## src/rtl/muldiv_pkg.sv

```systemverilog
// Shared encodings for the iterative multiply/divide unit.
package muldiv_pkg;

  localparam logic [1:0] OP_MULTU = 2'b00;
  localparam logic [1:0] OP_MULT  = 2'b01;
  localparam logic [1:0] OP_DIVU  = 2'b10;
  localparam logic [1:0] OP_DIV   = 2'b11;

  typedef enum logic [1:0] {
    S_IDLE,
    S_RUN,
    S_FIX
  } state_e;

  // op[0] selects signed, op[1] selects divide
  function automatic logic op_is_div(input logic [1:0] op);
    return op[1];
  endfunction

  function automatic logic op_is_signed(input logic [1:0] op);
    return op[0];
  endfunction

endpackage

```

## src/rtl/muldiv_step.sv

```systemverilog
// One radix-2 iteration: shift-add for multiply, restoring trial-subtract for divide.
module muldiv_step #(
  parameter int WIDTH = 32
) (
  input  logic               is_div_i,
  input  logic [2*WIDTH-1:0] acc_i,
  input  logic [WIDTH-1:0]   b_i,
  output logic [2*WIDTH-1:0] acc_o
);

  logic [WIDTH:0] sum;
  logic [WIDTH:0] diff;

  always_comb begin
    sum  = {1'b0, acc_i[2*WIDTH-1:WIDTH]} + (acc_i[0] ? {1'b0, b_i} : '0);
    // Partial remainder with the next dividend bit shifted in, minus divisor
    diff = acc_i[2*WIDTH-1:WIDTH-1] - {1'b0, b_i};
    if (!is_div_i) begin
      acc_o = {sum, acc_i[WIDTH-1:1]};
    end else if (!diff[WIDTH]) begin
      acc_o = {diff[WIDTH-1:0], acc_i[WIDTH-2:0], 1'b1};
    end else begin
      acc_o = {acc_i[2*WIDTH-2:0], 1'b0};
    end
  end

endmodule

```

## src/rtl/muldiv_unit.sv

```systemverilog
// Iterative signed/unsigned multiply/divide with architectural HI/LO registers.
module muldiv_unit
  import muldiv_pkg::*;
#(
  parameter int WIDTH = 32
) (
  input  logic             clk,
  input  logic             rst,
  input  logic             start,
  input  logic [1:0]       op,
  input  logic [WIDTH-1:0] op_a,
  input  logic [WIDTH-1:0] op_b,
  input  logic             abort,
  input  logic             hi_we,
  input  logic             lo_we,
  input  logic [WIDTH-1:0] wdata,
  output logic             busy,
  output logic             done,
  output logic             div_zero,
  output logic [WIDTH-1:0] hi,
  output logic [WIDTH-1:0] lo
);

  localparam int CNT_W = $clog2(WIDTH) + 1;

  state_e             state_q, state_d;
  logic [CNT_W-1:0]   cnt_q, cnt_d;
  logic [2*WIDTH-1:0] acc_q, acc_d, step_acc, prod;
  logic [WIDTH-1:0]   b_q, b_d, hi_q, hi_d, lo_q, lo_d;
  logic [WIDTH-1:0]   mag_a, mag_b, quo, rem;
  logic               div_q, div_d, neg_q, neg_d, rneg_q, rneg_d;
  logic               dz_q, dz_d, dzf_q, dzf_d, busy_q;
  logic               sgn_a, sgn_b, dz_new;

  muldiv_step #(.WIDTH(WIDTH)) u_step (
    .is_div_i (div_q),
    .acc_i    (acc_q),
    .b_i      (b_q),
    .acc_o    (step_acc)
  );

  always_comb begin
    state_d = state_q;
    cnt_d   = cnt_q;
    acc_d   = acc_q;
    b_d     = b_q;
    hi_d    = hi_q;
    lo_d    = lo_q;
    div_d   = div_q;
    neg_d   = neg_q;
    rneg_d  = rneg_q;
    dz_d    = dz_q;
    dzf_d   = dzf_q;

    sgn_a  = op_is_signed(op) & op_a[WIDTH-1];
    sgn_b  = op_is_signed(op) & op_b[WIDTH-1];
    dz_new = op_is_div(op) & (op_b == '0);
    // Divide by zero keeps the raw dividend so the remainder path returns op_a untouched
    mag_a  = (sgn_a && !dz_new) ? -op_a : op_a;
    mag_b  = sgn_b ? -op_b : op_b;
    prod   = neg_q ? -acc_q : acc_q;
    quo    = acc_q[WIDTH-1:0];
    rem    = acc_q[2*WIDTH-1:WIDTH];

    case (state_q)
      S_IDLE: begin
        if (hi_we) hi_d = wdata;
        if (lo_we) lo_d = wdata;
        if (start && !abort) begin
          state_d = S_RUN;
          cnt_d   = CNT_W'(WIDTH);
          acc_d   = {{WIDTH{1'b0}}, mag_a};
          b_d     = mag_b;
          div_d   = op_is_div(op);
          neg_d   = (sgn_a ^ sgn_b) & ~dz_new;
          rneg_d  = sgn_a & op_is_div(op) & ~dz_new;
          dz_d    = dz_new;
          dzf_d   = 1'b0;
        end
      end
      S_RUN: begin
        if (abort) begin
          state_d = S_IDLE;
        end else begin
          acc_d = step_acc;
          cnt_d = cnt_q - 1'b1;
          if (cnt_q == CNT_W'(1)) state_d = S_FIX;
        end
      end
      S_FIX: begin
        state_d = S_IDLE;
        if (!abort) begin
          if (div_q) begin
            lo_d = dz_q ? '1 : (neg_q ? -quo : quo);
            hi_d = rneg_q ? -rem : rem;
          end else begin
            hi_d = prod[2*WIDTH-1:WIDTH];
            lo_d = prod[WIDTH-1:0];
          end
          dzf_d = dz_q;
        end
      end
      default: state_d = S_IDLE;
    endcase
  end

  always_ff @(posedge clk or negedge rst) begin
    if (!rst) begin
      state_q <= S_IDLE;
      cnt_q   <= '0;
      acc_q   <= '0;
      b_q     <= '0;
      hi_q    <= '0;
      lo_q    <= '0;
      div_q   <= 1'b0;
      neg_q   <= 1'b0;
      rneg_q  <= 1'b0;
      dz_q    <= 1'b0;
      dzf_q   <= 1'b0;
      busy_q  <= 1'b0;
    end else begin
      state_q <= state_d;
      cnt_q   <= cnt_d;
      acc_q   <= acc_d;
      b_q     <= b_d;
      hi_q    <= hi_d;
      lo_q    <= lo_d;
      div_q   <= div_d;
      neg_q   <= neg_d;
      rneg_q  <= rneg_d;
      dz_q    <= dz_d;
      dzf_q   <= dzf_d;
      busy_q  <= (state_d != S_IDLE);
    end
  end

  assign busy     = busy_q;
  assign done     = (state_q == S_FIX) && !abort;
  assign div_zero = dzf_q;
  assign hi       = hi_q;
  assign lo       = lo_q;

endmodule
```

## config.mk

```make
export PLATFORM = ihp-sg13g2
export DESIGN_NAME = muldiv_unit
export DESIGN_NICKNAME = d
export VERILOG_FILES = /design/src/rtl/muldiv_pkg.sv /design/src/rtl/muldiv_step.sv /design/src/rtl/muldiv_unit.sv
export SDC_FILE = /design/constraint.sdc
export NUM_CORES = 1
export LEC_CHECK = 0
export ABC_CLOCK_PERIOD_IN_PS = 5800
export BUFFER_PORTS_ARGS = -buffer_cell sg13g2_buf_2
export CAP_MARGIN = 25
export CORE_UTILIZATION = 45
export DETAILED_ROUTE_END_ITERATION = 12
export GPL_TIMING_DRIVEN = 0
export PLACE_DENSITY = 0.72
export SYNTH_ARGS = -nofsm -noshare
export SYNTH_HDL_FRONTEND = slang
export SYNTH_SLANG_ARGS = --single-unit
```

## constraint.sdc

```tcl
create_clock -name clk -period 5.8 [get_ports clk]
set_clock_uncertainty 0.05 [all_clocks]
set_input_delay 0.58 -clock clk [delete_from_list [all_inputs] [get_ports clk]]
set_output_delay 0.58 -clock clk [all_outputs]
set_load 0.03 [all_outputs]
```

==> results.json, run 1 <==
{
  "outcome": "complete, but fails checks",
  "violations": "fanout limit",
  "synth_cells": 2154,
  "min_from": "hi[4]",
  "final_util": 0.526,
  "rsz0062_at_grt": "no",
  "grt_start_max_net_pins": 17,
  "synth_seq_cells": 174,
  "crit_path_end_kind": "flip-flop",
  "dr.first_iter.drc_count": 1482,
  "drv_fanout": 1,
  "cp_common_cell": "o21ai_1",
  "syn_avg_cell_area_um2": 12.9,
  "hold_path_class": "flip-flop to flip-flop",
  "antenna_found_initial": 0,
  "cts_sinks": 174,
  "fin_cells": 2551,
  "synth_cell_types": 36,
  "crit_type": "flip-flop to flip-flop",
  "ir_worst_vdd_v": 0.00309,
  "synth_area_um2": 27700,
  "path_cells": "buf_2, buf_1, buf_4, buf_1, inv_1, buf_1, buf_1, o21ai_1, o21ai_1, nor4_1, nor4_2, nor4_1, nor4_2, a221oi_1, o21ai_1, o21ai_1, nand2_1, o21ai_1, or3_1, a21oi_1, or4_1",
  "die_h_um": 283,
  "overflow": 0,
  "cts_resized": 0,
  "critPathBufInv": 7,
  "post_drt_via_cell_ratio": 6.79,
  "final_cell_mix": "buf_1, o21ai_1, nand2_1",
  "hpwl_um": 68100,
  "syn_to_final_growth_pct": 15.5,
  "ant_nets": 0,
  "routed_wl_um": 82400,
  "dp_slack_ns": 1.76,
  "synth_area_leaders": "dfrbpq_1, o21ai_1, xnor2_1",
  "p_clk_frac": 0.195,
  "synth_top_area_share": 0.307,
  "yosysTopAreaCell": "dfrbpq_1",
  "whs_ns": 0.231,
  "pwr-share-comb": 0.477,
  "critPathRequiredTime_ns": 6.01,
  "path_max_fanout": 8,
  "clock_latency_ns": 0.38,
  "postCtsSetupRepairBufs": 0,
  "mostFrequentLayoutCell": "buf_1",
  "grt_pass1_wl_um": 123000,
  "cts.clk_slew.worst_paths_ns": 0.03,
  "p_leak_nw": 1960,
  "fillCellCount": 3621,
  "switching_share": 0.385,
  "post-route-min-period_ns": 4.09,
  "finalSetupViolCount": 0,
  "place_congestion": 0.523,
  "crit_family": "simple AND/OR/NAND/NOR gates",
  "die_area_um2": 80300,
  "internal_power_mw": 3.98,
  "power_frac_seq": 0.327,
  "max_freq_mhz": 244,
  "tns_ns": 0,
  "drc": 0,
  "slowest_delay_ns": 0.49,
  "maxSlewViolCount": 0,
  "core-area_um2": 60900,
  "taps": 0,
  "cap_violations": 0,
  "port_buffers": 158,
  "grt_pass1_vias": 16300,
  "critPathLaunchType": "flip-flop",
  "switching_power_mw": 2.50,
  "tightest_slew_ns": 0.548,
  "cts_tree": "built",
  "cp_slowest_cell": "nor4_1",
  "diodes": 0,
  "numCtsBuffers": 49,
  "ys_seq_area_frac": 0.307,
  "wire_per_inst_um": 32.3,
  "layout_setup_ws_ns": 1.71,
  "syn_nets": 2258,
  "arrival_ns": 4.30,
  "htreeDepth": 5,
  "start_util": 0.456,
  "dp.cells": 2488,
  "pin_count": 171,
  "yosysWarningCount": 1,
  "first_pass_iters": 5,
  "max-slew-margin-rel": 0.782,
  "cts_buffer_depth": 3,
  "dr_total_vias": 17300,
  "nets": 2643,
  "crit_path_start": "acc_q[0]",
  "rows": 65,
  "root_buffer": "buf_8",
  "fin_crit_sh": 0.706,
  "power_density_nw_per_um2": 202,
  "holdBufCountCts": 0,
  "layout-drive-gt1-share": 0.113,
  "reg2reg_from": "acc_q[0]",
  "hold_violations": 0,
  "grtUsageTotal": 0.132,
  "dieWidth_um": 283
}
worst register-to-register path, stage by stage, from the launching register on:
cell and delay [ns]:
dfrbpq_1 0.23, buf_2 0.14, buf_1 0.21, buf_4 0.17, buf_1 0.19, inv_1 0.19
buf_1 0.15, buf_1 0.22, o21ai_1 0.15, o21ai_1 0.17, nor4_1 0.49, nor4_2 0.18
nor4_1 0.26, nor4_2 0.14, a221oi_1 0.17, o21ai_1 0.14, o21ai_1 0.18, nand2_1 0.09
o21ai_1 0.08, or3_1 0.12, a21oi_1 0.06, or4_1 0.21
state kept, by name, indices dropped and copies added (netlist names):
signal and count:
div_q 1, div_zero 1, b_q 32, busy 1
state_q 2, lo 32, dz_q 1, acc_q 64
rneg_q 1, neg_q 1, cnt_q 6, hi 32
metal layers:
| metal | vias up | global-route usage | wire length [um] |
|---|---|---|---|
| Metal5 | - | 0.000128 | 278 |
| Metal2 | 8062 | 0.314 | 37300 |
| Metal4 | 38 | 0.00643 | 6830 |
| Metal1 | 8233 | - | - |
| Metal3 | 993 | 0.218 | 38000 |
synthesized netlist by cell type, drive strengths merged:
master,n
a21o,39
or4,38
buf,291
nand2b,78
a21oi,140
nor3,56
a22oi,41
nand3,107
nand2,208
o21ai,279
mux2,20
nor2,129
xnor2,135
or3,9
nor2b,34
or2,28
and2,41
inv,89
nor4,39
nand3b,9
and3,11
a221oi,38
and4,6
xor2,72
nand4,43
dfrbpq,174
logic make-up after synthesis:
logic type / after synthesis / share of synthesized area
flip-flops: 174 / 0.307
XOR/XNOR: 207 / 0.108
multiplexers: 20 / 0.0131
AND/OR/NAND/NOR: 836 / 0.277
AO/OA/AOI/OAI: 537 / 0.191
buffers and inverters: 380 / 0.103
metrics by stage:
stage / instance area (um^2) / total power, mW
floorplan: 27700 / 4.15
global placement: 29200 / 4.92
detailed placement: 30500 / 5.13
CTS: 32000 / 6.40
global route: 32000 / 6.79
finish: 32000 / 6.49
worst paths after layout:
path                               to  slack (ns)  cells past startpoint
hold / removal                  hi[4]        0.23                      2
setup reg to reg            acc_q[62]        1.71                     21
max in group asynchronous   acc_q[50]        4.35                      5
setup / recovery            acc_q[62]        1.71                     21
min in group asynchronous  state_q[0]        0.70                      3
hold reg to reg                 hi[4]        0.23                      2
final cells by class:
| cell class | count | area, um^2 | area share |
|---|---|---|---|
| clock inverter | 14 | 76.2 | 0.00238 |
| clock buffer | 49 | 1500 | 0.0470 |
| sequential | 174 | 8520 | 0.266 |
| buffer | 291 | 2380 | 0.0742 |
| inverter | 89 | 484 | 0.0151 |
| multi-input combinational | 1600 | 16400 | 0.511 |
| timing repair buffer | 334 | 2710 | 0.0846 |
power groups by stage:
| stage | clock network, mW | logic (mW) | registers (mW) |
|---|---|---|---|
| 2_1_floorplan | 0 | 1.95 | 2.20 |
| 3_3_place_gp | 0 | 2.78 | 2.14 |
| 3_5_place_dp | 0 | 3.00 | 2.14 |
| 4_1_cts | 1.26 | 3.01 | 2.12 |
| 5_1_grt | 1.32 | 3.33 | 2.14 |
| 6_report | 1.27 | 3.09 | 2.12 |
(Power assumes the default switching activity.)
==> inputs of run 2 (changes only) <==
--- a/config.mk
+++ b/config.mk
@@ -5,7 +5,7 @@
 export SDC_FILE = /design/constraint.sdc
 export NUM_CORES = 1
 export LEC_CHECK = 0
-export ABC_CLOCK_PERIOD_IN_PS = 5800
+export ABC_CLOCK_PERIOD_IN_PS = 4100
 export BUFFER_PORTS_ARGS = -buffer_cell sg13g2_buf_2
 export CAP_MARGIN = 25
 export CORE_UTILIZATION = 45
==> constraint.sdc (replaced) <==
create_clock -name clk -period 4.1 [get_ports clk]
set_clock_uncertainty 0.05 [all_clocks]
set_input_delay 0.41 -clock clk [delete_from_list [all_inputs] [get_ports clk]]
set_output_delay 0.41 -clock clk [all_outputs]
set_load 0.03 [all_outputs]
==> run 2 against run 1 <==
The flow still finishes with violations (fanout limit); cell area grew 0.11%; utilization rose by 0.057 points; clock power up 41%; combinational power grew 42%; register-to-register slack got worse by 1.5 ns; highest routed layer unchanged; global-route usage is the same; worst setup slack worse by 1.5 ns; count of clock-buffer cells in the layout unchanged; first-iteration DRC count increased by 6.9%; power rose by 42%; critical path depth stayed put.
==> results.json, run 2 (synthesized netlist as in run 1, its figures left out) <==
{
  "drv_fanout": 1,
  "final_cell_mix": "buf_1, o21ai_1, nand2_1",
  "wire_per_inst_um": 32.3,
  "antenna_found_initial": 0,
  "die_h_um": 283,
  "pwr-share-comb": 0.478,
  "cts_buffer_depth": 3,
  "start_util": 0.456,
  "cts_tree": "built",
  "max_freq_mhz": 260,
  "hold_path_class": "input pin to flip-flop",
  "die_area_um2": 80300,
  "max-slew-margin-rel": 0.868,
  "dieWidth_um": 283,
  "taps": 0,
  "rsz0062_at_grt": "no",
  "grt_start_max_net_pins": 17,
  "power_density_nw_per_um2": 286,
  "switching_power_mw": 3.54,
  "internal_power_mw": 5.64,
  "cts.clk_slew.worst_paths_ns": 0.03,
  "cts_sinks": 174,
  "mostFrequentLayoutCell": "buf_1",
  "post-route-min-period_ns": 3.85,
  "port_buffers": 158,
  "finalPower_mw": 9.18,
  "root_buffer": "buf_8",
  "dp_slack_ns": 0.206,
  "dr.first_iter.drc_count": 1584,
  "layout-drive-gt1-share": 0.115,
  "finalSetupViolCount": 0,
  "rows": 65,
  "dr_total_vias": 17300,
  "first_pass_iters": 6,
  "numCtsBuffers": 49,
  "clock_latency_ns": 0.38,
  "grt_pass1_wl_um": 123000,
  "crit_type": "flip-flop to flip-flop",
  "p_clk_frac": 0.195,
  "post_drt_via_cell_ratio": 6.80,
  "routed_wl_um": 82300,
  "grtUsageTotal": 0.132,
  "htreeDepth": 5,
  "fillCellCount": 3616,
  "diodes": 0,
  "outcome": "complete, but fails checks",
  "power_frac_seq": 0.327,
  "hold_violations": 0,
  "ant_nets": 0,
  "ir_worst_vdd_v": 0.00439,
  "switching_share": 0.385,
  "syn_to_final_growth_pct": 15.6,
  "critPathRequiredTime_ns": 4.31,
  "p_leak_nw": 1960,
  "maxSlewViolCount": 0,
  "overflow": 0,
  "hpwl_um": 68100,
  "regMostFlops": "acc_q",
  "r2r_setup_slack_ns": 0.25,
  "layout_setup_ws_ns": 0.252,
  "place_congestion": 0.523,
  "largest_reg_flops": 64,
  "fin_crit_sh": 0.938,
  "drc": 0,
  "grt_pass1_vias": 16300,
  "pin_count": 171,
  "cap_violations": 0,
  "nets": 2643,
  "violations": "fanout limit",
  "critPathLaunchType": "flip-flop",
  "core-area_um2": 60900,
  "arrival_ns": 4.06,
  "crit_path_end_kind": "flip-flop",
  "tns_ns": 0,
  "tightest_slew_ns": 0.330,
  "path_max_fanout": 8
}
## run 2: power by group through the flow
stage	clock [mW]	combinational, mW	sequential, mW
detailed placement	0	4.24	3.02
global route	1.87	4.71	3.03
floorplan	0	2.75	3.11
CTS	1.79	4.26	3.00
finish	1.79	4.38	3.00
global placement	0	3.93	3.03
## run 2: final timing paths
path,from,end,cells after the start
worst max-delay path,acc_q[0],acc_q[62],21
worst min-delay path,op[1],div_q,3
worst max register to register,acc_q[0],acc_q[62],21
worst min register to register,hi[4],hi[4],2
max in group asynchronous,rst,acc_q[50],5
min in group asynchronous,rst,state_q[0],3
## run 2: critical path, stage by stage (launching register included)
cell	delay, ns
dfrbpq_1	0.23
buf_2	0.13
buf_1	0.20
buf_4	0.16
buf_1	0.18
inv_1	0.18
buf_1	0.14
buf_1	0.21
o21ai_1	0.15
o21ai_1	0.17
nor4_2	0.31
nor4_2	0.14
nor4_1	0.24
nor4_2	0.14
a221oi_1	0.18
o21ai_1	0.14
o21ai_1	0.19
nand2_1	0.10
o21ai_1	0.08
or3_1	0.12
a21oi_1	0.06
or4_1	0.21
## run 2: per-layer routing
layer / global-route usage / routed length, um / share of wire
Metal5: 0.000128 / 180 / 0.0022
Metal4: 0.00643 / 6900 / 0.084
Metal3: 0.218 / 38100 / 0.46
Metal2: 0.314 / 37100 / 0.45
## run 2: final cells by class
cell class	instances	area [um^2]	share of cell area
inverter	89	484	0.0151
clock inverter	14	76.2	0.00238
timing repair buffer	334	2720	0.0847
buffer	291	2380	0.0741
clock buffer	49	1500	0.0469
multi-input combinational	1600	16400	0.511
sequential	174	8520	0.266
## run 2: per-stage QoR
stage | instance area [um^2] | hold WS, ns | util | cells
final | 32100 | 0.197 | 0.527 | 2551
after global routing | 32100 | 0.159 | 0.527 | 2551
after CTS | 32000 | 0.161 | 0.526 | 2551
after detailed placement | 30500 | 0.227 | 0.500 | 2488
after global placement | 29200 | 0.223 | 0.479 | 2312
after floorplan | 27700 | 0.226 | - | 2154
## run 2: repair_timing
item / in CTS / in global routing
setup buffers: 0 / 0
hold buffers: 0 / 0
gates resized for setup: 0 / 6
setup endpoints to repair: 0 / 24
==> inputs of run 3 (changes only) <==
--- a/config.mk
+++ b/config.mk
@@ -10,7 +10,7 @@
 export CAP_MARGIN = 25
 export CORE_UTILIZATION = 45
 export DETAILED_ROUTE_END_ITERATION = 12
-export GPL_TIMING_DRIVEN = 0
+export MAX_ROUTING_LAYER = Metal4
 export PLACE_DENSITY = 0.72
 export SYNTH_ARGS = -nofsm -noshare
 export SYNTH_HDL_FRONTEND = slang
==> run 3 against run 2 <==
The run still ends with fanout limit unresolved; worst setup slack improved by 0.18 ns; hold slack worse by 0.0069 ns; clock power hardly changed; largest cell class unchanged.
==> results.json, run 3 (synthesized netlist as in run 1, its figures left out) <==
{
  "max_freq_mhz": 273,
  "diodes": 0,
  "path_max_fanout": 8,
  "tightest_slew_ns": 0.566,
  "hold_violations": 0,
  "grt_pass1_vias": 15300,
  "routed_wl_um": 70900,
  "arrival_ns": 3.87,
  "whs_ns": 0.190,
  "critPathLaunchType": "flip-flop",
  "max-slew-margin-rel": 0.774,
  "finalPower_mw": 8.61,
  "crit_path_end_kind": "flip-flop",
  "pin_count": 171,
  "grt_pass1_wl_um": 106000,
  "start_util": 0.456,
  "cap_violations": 0,
  "layout-drive-gt1-share": 0.109,
  "root_buffer": "buf_8",
  "hold_end": "b_q[31]",
  "mostFrequentLayoutCell": "o21ai_1",
  "first_pass_iters": 5,
  "violations": "fanout limit",
  "maxSlewViolCount": 0,
  "place_congestion": 0.667,
  "dr.first_iter.drc_count": 1228,
  "p_leak_nw": 2070,
  "antenna_found_initial": 0,
  "die_area_um2": 80300,
  "nets": 2416,
  "cts_buffer_depth": 3,
  "cts_resized": 0,
  "holdBufCountCts": 0,
  "ir_worst_vdd_v": 0.00974,
  "hpwl_um": 58000,
  "r2r_end": "acc_q[56]",
  "critPathRequiredTime_ns": 4.30,
  "rsz0062_at_grt": "no",
  "post-route-min-period_ns": 3.67,
  "placed_area_um2": 28600,
  "drv_fanout": 1,
  "ant_nets": 0,
  "tns_ns": 0,
  "min_from": "op_b[31]",
  "dieWidth_um": 283,
  "clock_latency_ns": 0.38,
  "cts_tree": "built",
  "reg2reg_from": "acc_q[32]",
  "hold_path_class": "input pin to flip-flop",
  "power_density_nw_per_um2": 285,
  "crit_type": "flip-flop to flip-flop",
  "core-area_um2": 60900,
  "die_h_um": 283,
  "layout_setup_ws_ns": 0.434,
  "grtUsageTotal": 0.156,
  "dr_total_vias": 15800,
  "post_drt_via_cell_ratio": 6.82,
  "outcome": "complete, but fails checks",
  "dp_slack_ns": 0.399,
  "fin_crit_sh": 0.894,
  "fillCellCount": 3624,
  "syn_to_final_growth_pct": 8.79,
  "cts.clk_slew.worst_paths_ns": 0.03,
  "numCtsBuffers": 49,
  "wire_per_inst_um": 30.5,
  "finalSetupViolCount": 0,
  "taps": 0,
  "drc": 0,
  "final_area_um2": 30200,
  "final_cell_mix": "o21ai_1, buf_1, nand2_1",
  "port_buffers": 170,
  "r2r_setup_slack_ns": 0.43,
  "cts_sinks": 174,
  "min_path_cells": 3,
  "rows": 65,
  "rr_worst_depth": 19,
  "overflow": 0,
  "grt_start_max_net_pins": 17,
  "largest_reg_flops": 64,
  "postCtsSetupRepairBufs": 0,
  "regMostFlops": "acc_q",
  "htreeDepth": 5
}
==> run 3: cell count changes in the layout (fill, tap and decap cells not counted), sizes merged <==
cell,previous run,this run
buf,674,447
==> run 3: how the worst max path moves through the flow <==
stage | startpoint | end | slack, ns | depth (start not counted)
final | acc_q[32] | acc_q[56] | 0.43 | 19
after global routing | acc_q[32] | acc_q[56] | 0.17 | 19
after CTS | acc_q[32] | acc_q[56] | 0.51 | 19
after detailed placement | op_b[0] | acc_q[30] | 0.40 | 18
after global placement | op_b[1] | acc_q[21] | 0.52 | 18
after floorplan | op_b[1] | acc_q[10] | 1.01 | 24
==> run 3: where the power goes <==
| group | switching, mW | internal [mW] | total [mW] |
|---|---|---|---|
| registers | 0.399 | 2.90 | 3.30 |
| logic | 2.22 | 1.31 | 3.53 |
| clock network | 0.609 | 1.17 | 1.78 |
| total | 3.23 | 5.38 | 8.61 |
==> run 3: worst max-delay path, cell delays in order, from the launching register on <==
cell      delay (ns)
dfrbpq_1        0.26
nand2b_1        0.11
a221oi_1        0.23
o21ai_1         0.16
and2_1          0.15
o21ai_1         0.16
nor3_2          0.08
or3_1           0.17
a221oi_1        0.49
nor4_2          0.18
nor4_1          0.23
nor4_1          0.11
nor3_2          0.17
a21oi_2         0.16
xnor2_1         0.27
buf_8           0.16
buf_2           0.13
buf_1           0.10
nand3_1         0.09
nand4_1         0.07
==> run 3: layout make-up <==
| type | instances | area (um^2) | share of cell area |
|---|---|---|---|
| multi-input cells | 1600 | 16400 | 0.542 |
| flip-flops and latches | 174 | 8520 | 0.282 |
| repair buffers | 398 | 3240 | 0.107 |
| clock buffers | 49 | 1500 | 0.0498 |
| inverters | 89 | 484 | 0.0161 |
| clock inverters | 14 | 76.2 | 0.00253 |
==> run 3: metrics by stage <==
stage,instances,utilization
after floorplan,2154,-
after global placement,2261,0.470
after detailed placement,2261,0.470
after CTS,2324,0.496
after global routing,2324,0.496
final,2324,0.496
==> run 3: routing by layer <==
metal,GRT usage,vias up,wire length (um)
Metal5,-,-,0
Metal4,0.00547,0,4960
Metal3,0.192,758,33500
Metal2,0.261,7333,32400
Metal1,-,7753,-
